**src/rtl/led_player_pkg.sv**
```systemverilog
// Shared types and elaboration helpers for the LED stream player.
// Time-to-cycle conversion rounds to the nearest whole clock cycle.
package led_player_pkg;

   typedef enum logic [1:0] {
      IDLE = 2'd0,
      SHOW = 2'd1,
      GAP  = 2'd2
   } player_state_t;

   localparam int OffPatternW = 64;

   function automatic int time_to_cycles(input real freq, input real t);
      return int'($rtoi(freq * t + 0.5));
   endfunction

   // All-ones for active-low LEDs, all-zeros otherwise; callers truncate to their width.
   function automatic logic [OffPatternW-1:0] off_pattern(input int width, input bit active_low);
      logic [OffPatternW-1:0] p;
      p = '0;
      for (int i = 0; i < OffPatternW; i++) begin
         if (active_low && (i < width)) p[i] = 1'b1;
      end
      return p;
   endfunction

endpackage

```
**src/rtl/led_stream_player.sv**
```systemverilog
// Drains a valid/ready stream and shows each word on the LEDs for a fixed time,
// followed by an optional blank gap; Pause freezes playback.
module led_stream_player
   import led_player_pkg::*;
#(
   parameter real ClkFrequency_g = 10.0e6,
   parameter real ShowTime_g     = 0.5,
   parameter real GapTime_g      = 0.1,
   parameter int  Width_g        = 4,
   parameter bit  LedActiveLow_g = 1'b1
) (
   input  logic               Clk,
   input  logic               Rst,
   input  logic [Width_g-1:0] In_Data,
   input  logic               In_Valid,
   output logic               In_Ready,
   input  logic               Pause,
   output logic [Width_g-1:0] Led,
   output logic               Busy,
   output logic [7:0]         Count
);

   localparam int ShowCycles = time_to_cycles(ClkFrequency_g, ShowTime_g);
   localparam int GapCycles  = time_to_cycles(ClkFrequency_g, GapTime_g);
   localparam int MaxCycles  = (ShowCycles > GapCycles) ? ShowCycles : GapCycles;
   localparam int TimerW     = (MaxCycles < 1) ? 1 : $clog2(MaxCycles + 1);

   localparam logic [TimerW-1:0]  ShowLoad   = TimerW'(ShowCycles - 1);
   localparam logic [TimerW-1:0]  GapLoad    = (GapCycles > 0) ? TimerW'(GapCycles - 1) : '0;
   localparam logic [Width_g-1:0] OffPattern = Width_g'(off_pattern(Width_g, LedActiveLow_g));

   if (ShowCycles < 1) begin : g_show_check
      $fatal(1, "led_stream_player: show time must be at least one clock cycle");
   end
   if (GapCycles < 0) begin : g_gap_check
      $fatal(1, "led_stream_player: gap time must not be negative");
   end

   player_state_t      state;
   player_state_t      state_nxt;
   logic [TimerW-1:0]  timer;
   logic [Width_g-1:0] led_nxt;
   logic               accept;
   logic               expire;

   // Next-state logic: a phase ends on the first non-paused cycle with the timer at zero.
   always_comb begin
      state_nxt = state;
      expire    = (state != IDLE) && !Pause && (timer == '0);
      unique case (state)
         IDLE:    if (accept) state_nxt = SHOW;
         SHOW:    if (expire) state_nxt = (GapCycles > 0) ? GAP : IDLE;
         GAP:     if (expire) state_nxt = IDLE;
         default: state_nxt = IDLE;
      endcase
   end

   // Output logic: the Led register doubles as the latched word, so it only
   // changes on acceptance or when the show phase ends.
   always_comb begin
      In_Ready = (state == IDLE) && !Pause && !Rst;
      accept   = In_Valid && In_Ready;
      led_nxt  = Led;
      if (accept) begin
         led_nxt = LedActiveLow_g ? ~In_Data : In_Data;
      end else if ((state == SHOW) && expire) begin
         led_nxt = OffPattern;
      end
   end

   always_ff @(posedge Clk) begin
      if (Rst) begin
         state <= IDLE;
         timer <= '0;
         Led   <= OffPattern;
         Busy  <= 1'b0;
         Count <= 8'd0;
      end else begin
         state <= state_nxt;
         Busy  <= (state_nxt != IDLE);
         Led   <= led_nxt;
         if (accept) begin
            timer <= ShowLoad;
            Count <= Count + 8'd1;
         end else if ((state == SHOW) && (state_nxt == GAP)) begin
            timer <= GapLoad;
         end else if ((state != IDLE) && !Pause && (timer != '0)) begin
            timer <= timer - TimerW'(1);
         end
      end
   end

endmodule
```
**config.mk**
```make
export PLATFORM = ihp-sg13g2
export DESIGN_NAME = led_stream_player
export DESIGN_NICKNAME = d
export VERILOG_FILES = /design/src/rtl/led_player_pkg.sv /design/src/rtl/led_stream_player.sv
export SDC_FILE = /design/constraint.sdc
export NUM_CORES = 1
export LEC_CHECK = 0
export BUFFER_PORTS_ARGS = -buffer_cell sg13g2_buf_4
export CAP_MARGIN = 0
export CORE_ASPECT_RATIO = 2
export CORE_MARGIN = 22
export CORE_UTILIZATION = 35
export CTS_CLUSTER_DIAMETER = 100
export DETAILED_ROUTE_END_ITERATION = 6
export HOLD_SLACK_MARGIN = 0.1
export SYNTH_ARGS = -nofsm -noshare
export SYNTH_HDL_FRONTEND = slang
export SYNTH_SLANG_ARGS = --single-unit
export TNS_END_PERCENT = 5
```
**constraint.sdc**
```tcl
create_clock -name Clk -period 1.4 [get_ports Clk]
set_input_delay 0.07 -clock Clk [delete_from_list [all_inputs] [get_ports Clk]]
set_output_delay 0.07 -clock Clk [all_outputs]
set_load 0.005 [all_outputs]
```
==> impl_metrics.env, run 1 <==
export IMPL_hold_viol=0
export IMPL_drv_fanout=0
export IMPL_crit_required_ns=1.44
export IMPL_clk_path_buf_depth=2
export IMPL_final_cells=298
export IMPL_grt_max_degree=9
export IMPL_first_global_vias=1619
export IMPL_hold_class="in -> reg"
export IMPL_status="finished clean"
export IMPL_multi_input_area_um2=1630
export IMPL_clk_pin_slew_ns=0.03
export IMPL_design_die_area_um2=21700
export IMPL_die_height_um=187
export IMPL_wirelength_um=6410
export IMPL_dr_total_vias=1599
export IMPL_gp_congestion=0.478
export IMPL_finalMaxSlewViolations=0
export IMPL_io_buffer_count=21
export IMPL_drtIter0Drc=77
export IMPL_synthesis_area_um2=3600
export IMPL_grt_pass1_wl_um=10200
export IMPL_synth_cell_types=31
export IMPL_intPower_mw=2.31
export IMPL_die_w_um=116
export IMPL_ys_warn_count=1
export IMPL_synth_largest_area_cell="dfrbpq_1"
export IMPL_first_pass_iters=4
export IMPL_ioPinCount=22
export IMPL_synth_most_common_cell="dfrbpq_1"
export IMPL_finClkSkew_ns=0.00192
export IMPL_synth_seq_cells=38
export IMPL_fin_nets=306
export IMPL_whs_endpoint="Led[1]"
export IMPL_taps=0
export IMPL_path_max_fanout=5
export IMPL_cp_arrival_ns=1.36
export IMPL_ys_top_cells_by_area="dfrbpq_1 (52%), nor2_1 (6.7%), xnor2_1 (5.6%), a21oi_1 (5.5%), xor2_1 (3.6%)"
export IMPL_dpl_cell_count=279
export IMPL_yosys_top_cells_count="dfrbpq_1 (38), nor2_1 (33), a21oi_1 (22)"
export IMPL_powerDensity_nw_per_um2=645
export IMPL_max_freq_ghz=0.756
export IMPL_slew_headroom=0.910
export IMPL_timing_rr_start="timer[2]"
export IMPL_drive_gt1_frac=0.148
export IMPL_antenna_found_initial=0
export IMPL_final_core_util=0.457
export IMPL_fin_crit_sh=0.945
export IMPL_endpoint_kind="flip-flop"
export IMPL_dp_hpwl_um=5040
export IMPL_seq_area_frac_synth=0.517
export IMPL_start_util=0.360
export IMPL_htreeDepth=3
export IMPL_hold_path_startpoint="In_Data[1]"
export IMPL_fillers=622
export IMPL_critical_path_class="reg -> reg"
export IMPL_clk_latency_ns=0.17
export IMPL_layout_min_cycle_time_ns=1.32
export IMPL_swShare=0.218
export IMPL_timing_rr_end="timer[18]"
export IMPL_area_growth_pct=27.2
export IMPL_grt_usage=0.0442
export IMPL_setup_viol=0
export IMPL_postRouteAntennaNets=0
export IMPL_cts_tree="built"
export IMPL_power_switching_mw=0.643
export IMPL_power_combinational_fraction=0.189
export IMPL_core_um2=10000
export IMPL_final_seq_area_um2=1860
export IMPL_yosysTopAreaCellShare=0.517
export IMPL_clock_sinks=38
export IMPL_rsz0062_at_grt="true"
export IMPL_syn_inst=213
export IMPL_drc_errors=0
export IMPL_seqPwrFrac=0.553
export IMPL_post_drt_wl_per_cell_um=21.5
export IMPL_fp_row_count=37
export IMPL_holdPathStages=4
export IMPL_grt_remaining_overflow=0
export IMPL_vias_per_cell=5.37
export IMPL_clockPowerShare=0.259
export IMPL_regToRegSetupSlack_ns=0.08
export IMPL_synth_area_per_cell_um2=16.9
export IMPL_drv_cap=0
export IMPL_synth_ff_type="dfrbpq_1"
export IMPL_tightest_slew_ns=0.225
export IMPL_p_leak_nw=359
export IMPL_cts_buffers=9
export IMPL_ff2ff_path_depth=7
export IMPL_diodes=0
export IMPL_cts_root_buf="buf_8"
export IMPL_crit_path_start_kind="flip-flop"
export IMPL_vdd_drop_max_v=0.00671
state kept, by name (all words and copies together), names as in the netlist:
name   flops
timer     23
Count      8
Led        4
state      2
Busy       1
per-layer routing:
| layer | wire [um] | up-vias | track usage |
|---|---|---|---|
| Metal1 | - | 886 | - |
| Metal4 | 249 | 0 | 0 |
| Metal3 | 1890 | 26 | 0.0486 |
| Metal2 | 4270 | 687 | 0.141 |
| Metal5 | 0 | - | 0 |
layout make-up:
class,count,share of cell area
clock inverter,2,0.00238
timing repair buffer,47,0.120
clock buffer,9,0.0464
tie,38,0.0603
multi-input combinational,157,0.356
sequential,38,0.407
inverter,7,0.00833
power by group through the flow:
stage / clock (mW) / combinational (mW) / sequential [mW]
after CTS: 0.789 / 0.526 / 1.63
final: 0.763 / 0.557 / 1.63
after detailed placement: 0 / 0.514 / 1.64
after global placement: 0 / 0.511 / 1.64
after global routing: 0.827 / 0.614 / 1.64
after floorplan: 0 / 0.390 / 1.64
how the worst max path moves through the flow:
stage,startpoint,end,slack [ns],cells after the start
finish,timer[2],timer[18],0.08,7
global route,timer[2],timer[16],-0.02,6
CTS,timer[2],timer[16],0.06,6
detailed placement,timer[18],timer[16],-0.03,6
global placement,timer[18],timer[16],-0.05,6
floorplan,timer[0],timer[16],0.18,6
worst max-delay path, cell delays in order, from the launching register on:
cell and delay [ns]:
dfrbpq_1 0.21, nor4_2 0.25, and4_1 0.22, buf_1 0.10
a21oi_1 0.13, nand2_1 0.08, xor2_1 0.13, a21oi_2 0.09
cells in the final DEF (no fill, tap or decap), drive strengths merged, types with 5 or more instances in the layout:
master  count
buf        52
dfrbpq     38
tiehi      38
nor2       33
a21oi      22
xnor2      14
nand2      14
nor3       10
inv         9
xor2        9
and2        9
nor4        8
o21ai       6
nand3       5
through the flow:
| step | setup slack, ns | hold slack (ns) | TNS [ns] | cell area, um^2 | power [mW] |
|---|---|---|---|---|---|
| finish | 0.0764 | 0.131 | 0 | 4580 | 2.95 |
| global placement | -0.0469 | 0.218 | -0.0969 | 4230 | 2.15 |
| CTS | 0.0646 | 0.114 | 0 | 4530 | 2.95 |
| global route | -0.0205 | 0.143 | -0.0391 | 4580 | 3.08 |
| detailed placement | -0.0284 | 0.222 | -0.0367 | 4230 | 2.16 |
| floorplan | 0.181 | 0.142 | 0 | 3870 | 2.03 |
repair_timing:
| action | 4_1_cts | 5_1_grt |
|---|---|---|
| pin swaps | 0 | 3 |
| hold buffers | 4 | 0 |
| setup buffers | 0 | 4 |
| gates resized for setup | 1 | 5 |
| hold endpoints to repair | 5 | 0 |
| endpoints found under the setup margin | 3 | 6 |
cell families (layout without fill, tap and decap cells):
kind of cell | Yosys count | after routing | synth area share
muxes | 3 | 3 | 0.0156
other | 1 | 38 | 0.00202
DFF | 38 | 38 | 0.517
and+or+nand+nor | 98 | 98 | 0.249
buffers and inverters | 17 | 65 | 0.0358
AOI/OAI and AO/OA | 33 | 33 | 0.0872
xor gates and xnor gates | 23 | 23 | 0.0928
(Power assumes the default switching activity.)
==> run 2, diff against run 1 <==
--- a/config.mk
+++ b/config.mk
@@ -13,6 +13,7 @@
 export CTS_CLUSTER_DIAMETER = 100
 export DETAILED_ROUTE_END_ITERATION = 6
 export HOLD_SLACK_MARGIN = 0.1
+export PLACE_DENSITY = 0.57
 export SYNTH_ARGS = -nofsm -noshare
 export SYNTH_HDL_FRONTEND = slang
 export SYNTH_SLANG_ARGS = --single-unit
==> run 2 against run 1 <==
Against the previous run:
- clock power about the same
- largest power group unchanged
- register-to-register slack improved by 0.02 ns
- largest cell class unchanged
- worst hold slack worse by 0.0037 ns
- flip-flop and latch count did not move
==> impl_metrics.env, run 2 (synthesis gave the netlist of run 1 again) <==
export IMPL_taps=0
export IMPL_whs_endpoint="Led[1]"
export IMPL_path_cells="nor4_2 > and4_1 > nand2_2 > o21ai_1 > xnor2_1 > and2_1"
export IMPL_hold_viol=0
export IMPL_largestRegisters="timer: 23 flops, Count: 8 flops, Led: 4 flops"
export IMPL_cts_root_buf="buf_8"
export IMPL_gp_congestion=0.484
export IMPL_fp_row_count=37
export IMPL_grt_remaining_overflow=0
export IMPL_regToRegSetupSlack_ns=0.1
export IMPL_status="finished clean"
export IMPL_cp_slowest_cell="and4_1"
export IMPL_holdPathStages=4
export IMPL_diodes=0
export IMPL_wl_metal3_um=2090
export IMPL_hold_path_startpoint="In_Data[1]"
export IMPL_start_util=0.360
export IMPL_clk_latency_ns=0.17
export IMPL_htreeDepth=3
export IMPL_core_um2=10000
export IMPL_design_die_area_um2=21700
export IMPL_dp_slack_ns=0.0895
export IMPL_ff2ff_path_depth=6
export IMPL_regMostFlops="timer"
export IMPL_hold_class="in -> reg"
export IMPL_grt_pass1_wl_um=10200
export IMPL_drv_cap=0
export IMPL_post_drt_wl_per_cell_um=21.9
export IMPL_drv_fanout=0
export IMPL_largest_reg_flops=23
export IMPL_fillers=635
export IMPL_p_leak_nw=357
export IMPL_die_height_um=187
export IMPL_rsz0062_at_grt="false"
export IMPL_drc_errors=0
export IMPL_fin_nets=303
export IMPL_path_buf_inv=0
export IMPL_cp_top_family="simple AND/OR/NAND/NOR gates"
export IMPL_postRouteAntennaNets=0
export IMPL_fin_area_um2=4560
export IMPL_critical_path_class="reg -> reg"
export IMPL_drtIter0Drc=117
export IMPL_critical_path_max_stage_delay_ns=0.24
export IMPL_grt_max_degree=9
export IMPL_vdd_drop_max_v=0.00471
export IMPL_slew_headroom=0.917
export IMPL_layout_common_cells="dfrbpq_1 (38), tiehi (38), nor2_1 (33)"
export IMPL_die_w_um=116
export IMPL_dr_total_vias=1625
export IMPL_cts_tree="built"
export IMPL_vias_per_cell=5.51
export IMPL_ioPinCount=22
export IMPL_crit_required_ns=1.46
export IMPL_crit_path_start_kind="flip-flop"
export IMPL_tightest_slew_ns=0.209
export IMPL_area_growth_pct=26.8
export IMPL_setup_viol=0
export IMPL_io_buffer_count=21
export IMPL_multi_input_area_um2=1630
export IMPL_final_seq_area_um2=1860
export IMPL_setup_ws_ns=0.0984
export IMPL_clk_pin_slew_ns=0.03
export IMPL_cts_buffers=9
export IMPL_first_global_vias=1591
export IMPL_antenna_found_initial=0
export IMPL_clk_path_buf_depth=2
export IMPL_timing_rr_end="timer[16]"
export IMPL_timing_rr_start="timer[1]"
export IMPL_cp_arrival_ns=1.36
export IMPL_grt_usage=0.0443
export IMPL_wirelength_um=6450
export IMPL_finClkSkew_ns=0.00165
export IMPL_finalSetupTns_ns=0
export IMPL_layout_min_cycle_time_ns=1.30
export IMPL_fin_crit_sh=0.930
export IMPL_clock_sinks=38
export IMPL_first_pass_iters=4
export IMPL_finalMaxSlewViolations=0
export IMPL_dpl_instance_area_um2=4240
export IMPL_endpoint_kind="flip-flop"
export IMPL_metal2_length_um=4170
export IMPL_path_max_fanout=5
export IMPL_wl_metal4_um=188
export IMPL_powerDensity_nw_per_um2=644
export IMPL_dp_hpwl_um=5060
export IMPL_max_freq_ghz=0.768
export IMPL_drive_gt1_frac=0.153
[run 2: how the worst max path moves through the flow]
stage / depth (start not counted) / end / startpoint / slack [ns]
floorplan: 6 / timer[16] / timer[0] / 0.18
finish: 6 / timer[16] / timer[1] / 0.1
detailed placement: 6 / timer[16] / timer[18] / 0.09
global placement: 7 / timer[21] / timer[10] / 0.09
CTS: 9 / Count[3] / Rst / 0.05
global route: 6 / timer[16] / timer[1] / 0.003
[run 2: what timing repair did]
item | in CTS | in global routing
gates resized for setup | 0 | 8
setup endpoints to repair | 0 | 15
hold endpoints to repair | 5 | 0
hold buffers | 4 | 0
setup buffers | 0 | 0
[run 2: power by group]
| group | internal, mW | switching [mW] |
|---|---|---|
| registers | 1.58 | 0.0504 |
| clock network | 0.475 | 0.287 |
| logic | 0.246 | 0.298 |
| total | 2.30 | 0.635 |
[run 2: final cells by class]
class | instances | area share
clock buffer | 9 | 0.0465
tie | 38 | 0.0604
inverter | 7 | 0.00835
timing repair buffer | 44 | 0.117
sequential | 38 | 0.408
multi-input combinational | 157 | 0.357
clock inverter | 2 | 0.00239
[run 2: worst register-to-register path: stages, from the launching register on]
cell      delay [ns]
dfrbpq_1        0.20
nor4_2          0.23
and4_1          0.24
nand2_2         0.12
o21ai_1         0.18
xnor2_1         0.13
and2_1          0.10
[run 2: stage by stage]
step,hold slack [ns],instances,util,total power [mW]
2_1_floorplan,0.142,250,-,2.03
3_3_place_gp,0.217,280,0.424,2.17
3_5_place_dp,0.221,280,0.424,2.17
4_1_cts,0.107,295,0.452,2.96
5_1_grt,0.137,295,0.456,3.06
6_report,0.127,295,0.456,2.94
[run 2: metal layers]
| layer | vias to the layer above | GRT usage | share of wire |
|---|---|---|---|
| Metal5 | - | 0 | 0 |
| Metal3 | 26 | 0.0485 | 0.32 |
| Metal2 | 717 | 0.142 | 0.65 |
| Metal1 | 882 | - | - |
| Metal4 | 0 | 0 | 0.029 |
==> run 3, diff against run 2 <==
--- a/config.mk
+++ b/config.mk
@@ -14,6 +14,8 @@
 export DETAILED_ROUTE_END_ITERATION = 6
 export HOLD_SLACK_MARGIN = 0.1
 export PLACE_DENSITY = 0.57
+export RECOVER_POWER = 100
+export SETUP_SLACK_MARGIN = 0.1
 export SYNTH_ARGS = -nofsm -noshare
 export SYNTH_HDL_FRONTEND = slang
 export SYNTH_SLANG_ARGS = --single-unit
==> run 3 against run 2 <==
Against the previous run:
- first-iteration DRC count down 27%
- utilization up 0.80 points
- clock power about the same
- largest cell class unchanged
- power up 1.2%
- non-clock buffer count up 6
- wire length up 1.6%
- maximum frequency up 3.9%
==> impl_metrics.env, run 3 (synthesis gave the netlist of run 1 again) <==
export IMPL_taps=0
export IMPL_ff2ff_path_depth=7
export IMPL_grt_remaining_overflow=0
export IMPL_wirelength_um=6550
export IMPL_cts_root_buf="buf_8"
export IMPL_postRouteAntennaNets=0
export IMPL_p_leak_nw=349
export IMPL_fin_nets=309
export IMPL_drive_gt1_frac=0.126
export IMPL_path_cells="nor4_2 > and4_1 > buf_2 > a21o_1 > nor3_1 > xnor2_1 > a21oi_1"
export IMPL_powerDensity_nw_per_um2=641
export IMPL_gp_congestion=0.484
export IMPL_core_um2=10000
export IMPL_ioPinCount=22
export IMPL_cts_tree="built"
export IMPL_crit_required_ns=1.44
export IMPL_start_util=0.360
export IMPL_drc_errors=0
export IMPL_first_pass_iters=4
export IMPL_design_die_area_um2=21700
export IMPL_max_freq_ghz=0.798
export IMPL_grt_usage=0.0444
export IMPL_cts_buffers=9
export IMPL_hold_class="in -> reg"
export IMPL_io_buffer_count=21
export IMPL_fin_crit_sh=0.895
export IMPL_cp_slowest_cell="and4_1"
export IMPL_drv_fanout=0
export IMPL_timing_rr_end="timer[2]"
export IMPL_critical_path_max_stage_delay_ns=0.23
export IMPL_area_growth_pct=29.0
export IMPL_hold_viol=0
export IMPL_regMostFlops="timer"
export IMPL_die_height_um=187
export IMPL_final_common_cell="tiehi"
export IMPL_diodes=0
export IMPL_cp_arrival_ns=1.29
export IMPL_drtIter0Drc=85
export IMPL_vdd_drop_max_v=0.00471
export IMPL_critical_path_class="reg -> reg"
export IMPL_first_global_vias=1590
export IMPL_path_max_fanout=5
export IMPL_largest_reg_flops=23
export IMPL_dpl_cell_count=280
export IMPL_dp_hpwl_um=5060
export IMPL_crit_path_end="timer[2]"
export IMPL_finClkSkew_ns=0.00179
export IMPL_slew_headroom=0.918
export IMPL_startpoint="timer[15]"
export IMPL_final_cells=301
export IMPL_fp_row_count=37
export IMPL_clock_sinks=38
export IMPL_finalMaxSlewViolations=0
export IMPL_htreeDepth=3
export IMPL_crit_path_start_kind="flip-flop"
export IMPL_drv_cap=0
export IMPL_endpoint_kind="flip-flop"
export IMPL_finalSetupTns_ns=0
export IMPL_dr_total_vias=1614
export IMPL_tightest_slew_ns=0.204
export IMPL_grt_max_degree=9
export IMPL_clk_path_buf_depth=2
export IMPL_rsz0062_at_grt="true"
export IMPL_largestRegisters="timer: 23 flops, Count: 8 flops, Led: 4 flops"
export IMPL_die_w_um=116
export IMPL_antenna_found_initial=0
export IMPL_clk_latency_ns=0.17
export IMPL_vias_per_cell=5.36
export IMPL_status="finished clean"
export IMPL_layout_common_cells="tiehi (38), dfrbpq_1 (34), nor2_1 (32)"
export IMPL_setup_viol=0
export IMPL_grt_pass1_wl_um=10200
export IMPL_regToRegSetupSlack_ns=0.15
export IMPL_timing_rr_start="timer[15]"
export IMPL_clk_pin_slew_ns=0.03
export IMPL_post_drt_wl_per_cell_um=21.8
export IMPL_layout_min_cycle_time_ns=1.25
## run 3: changes by cell type in the layout (fill, tap and decap cells not counted), sizes merged
cell / before / now
buf: 49 / 42
dlygate4sd2: 0 / 13
## run 3: final cells by class
cell class | instances | area [um^2]
flip-flops and latches | 38 | 1870
multi-input cells | 157 | 1660
tie cells | 38 | 276
fillers | 636 | 5360
clock buffers | 9 | 212
repair buffers | 50 | 577
clock inverters | 2 | 10.9
inverters | 7 | 38.1
## run 3: layer usage
layer,up-vias,share of wire,wire [um],GRT usage
Metal5,-,0,0,0
Metal4,0,0.014,90,0
Metal3,17,0.32,2110,0.0485
Metal2,705,0.66,4350,0.142
Metal1,892,-,-,-
## run 3: report_power, final
part,total [mW],switching [mW],internal (mW)
Sequential,1.63,0.0503,1.58
Clock,0.762,0.287,0.475
Combinational,0.578,0.315,0.263
Total,2.97,0.652,2.32
## run 3: worst min path at each step
stage | start | to | slack, ns | depth (start not counted)
after floorplan | In_Data[0] | Led[0] | 0.14 | 1
after global placement | In_Data[0] | Led[0] | 0.22 | 2
after detailed placement | In_Data[2] | Led[2] | 0.22 | 2
after CTS | In_Data[1] | Led[1] | 0.11 | 4
after global routing | Rst | state[0] | 0.14 | 3
final | In_Data[1] | Led[1] | 0.13 | 4
## run 3: repair_timing
action | CTS | global route
gates resized for setup | 1 | 19
endpoints found under the hold margin | 5 | 0
pin swaps | 0 | 11
setup buffers | 0 | 6
setup endpoints to repair | 5 | 33
hold buffers | 4 | 0
## run 3: metrics by stage
step                      utilization  cell area [um^2]  total power, mW  hold slack [ns]  setup WS (ns)
final                           0.464              4640             2.97            0.128          0.148
after detailed placement        0.424              4240             2.17            0.221         0.0895
after global placement          0.424              4240             2.17            0.217         0.0949
after floorplan                     -              3870             2.03            0.142          0.181
after CTS                       0.453              4540             2.96            0.107         0.0832
after global routing            0.464              4640             3.10            0.136         0.0413
## run 3: critical path: cells and delay by family (launching register included)
| kind | cells | cell delay [ns] |
|---|---|---|
| and+or+nand+nor | 3 | 0.47 |
| AOI/OAI and AO/OA | 2 | 0.25 |
| buffers and inverters | 1 | 0.12 |
| xor gates and xnor gates | 1 | 0.10 |
| DFF | 1 | 0.19 |
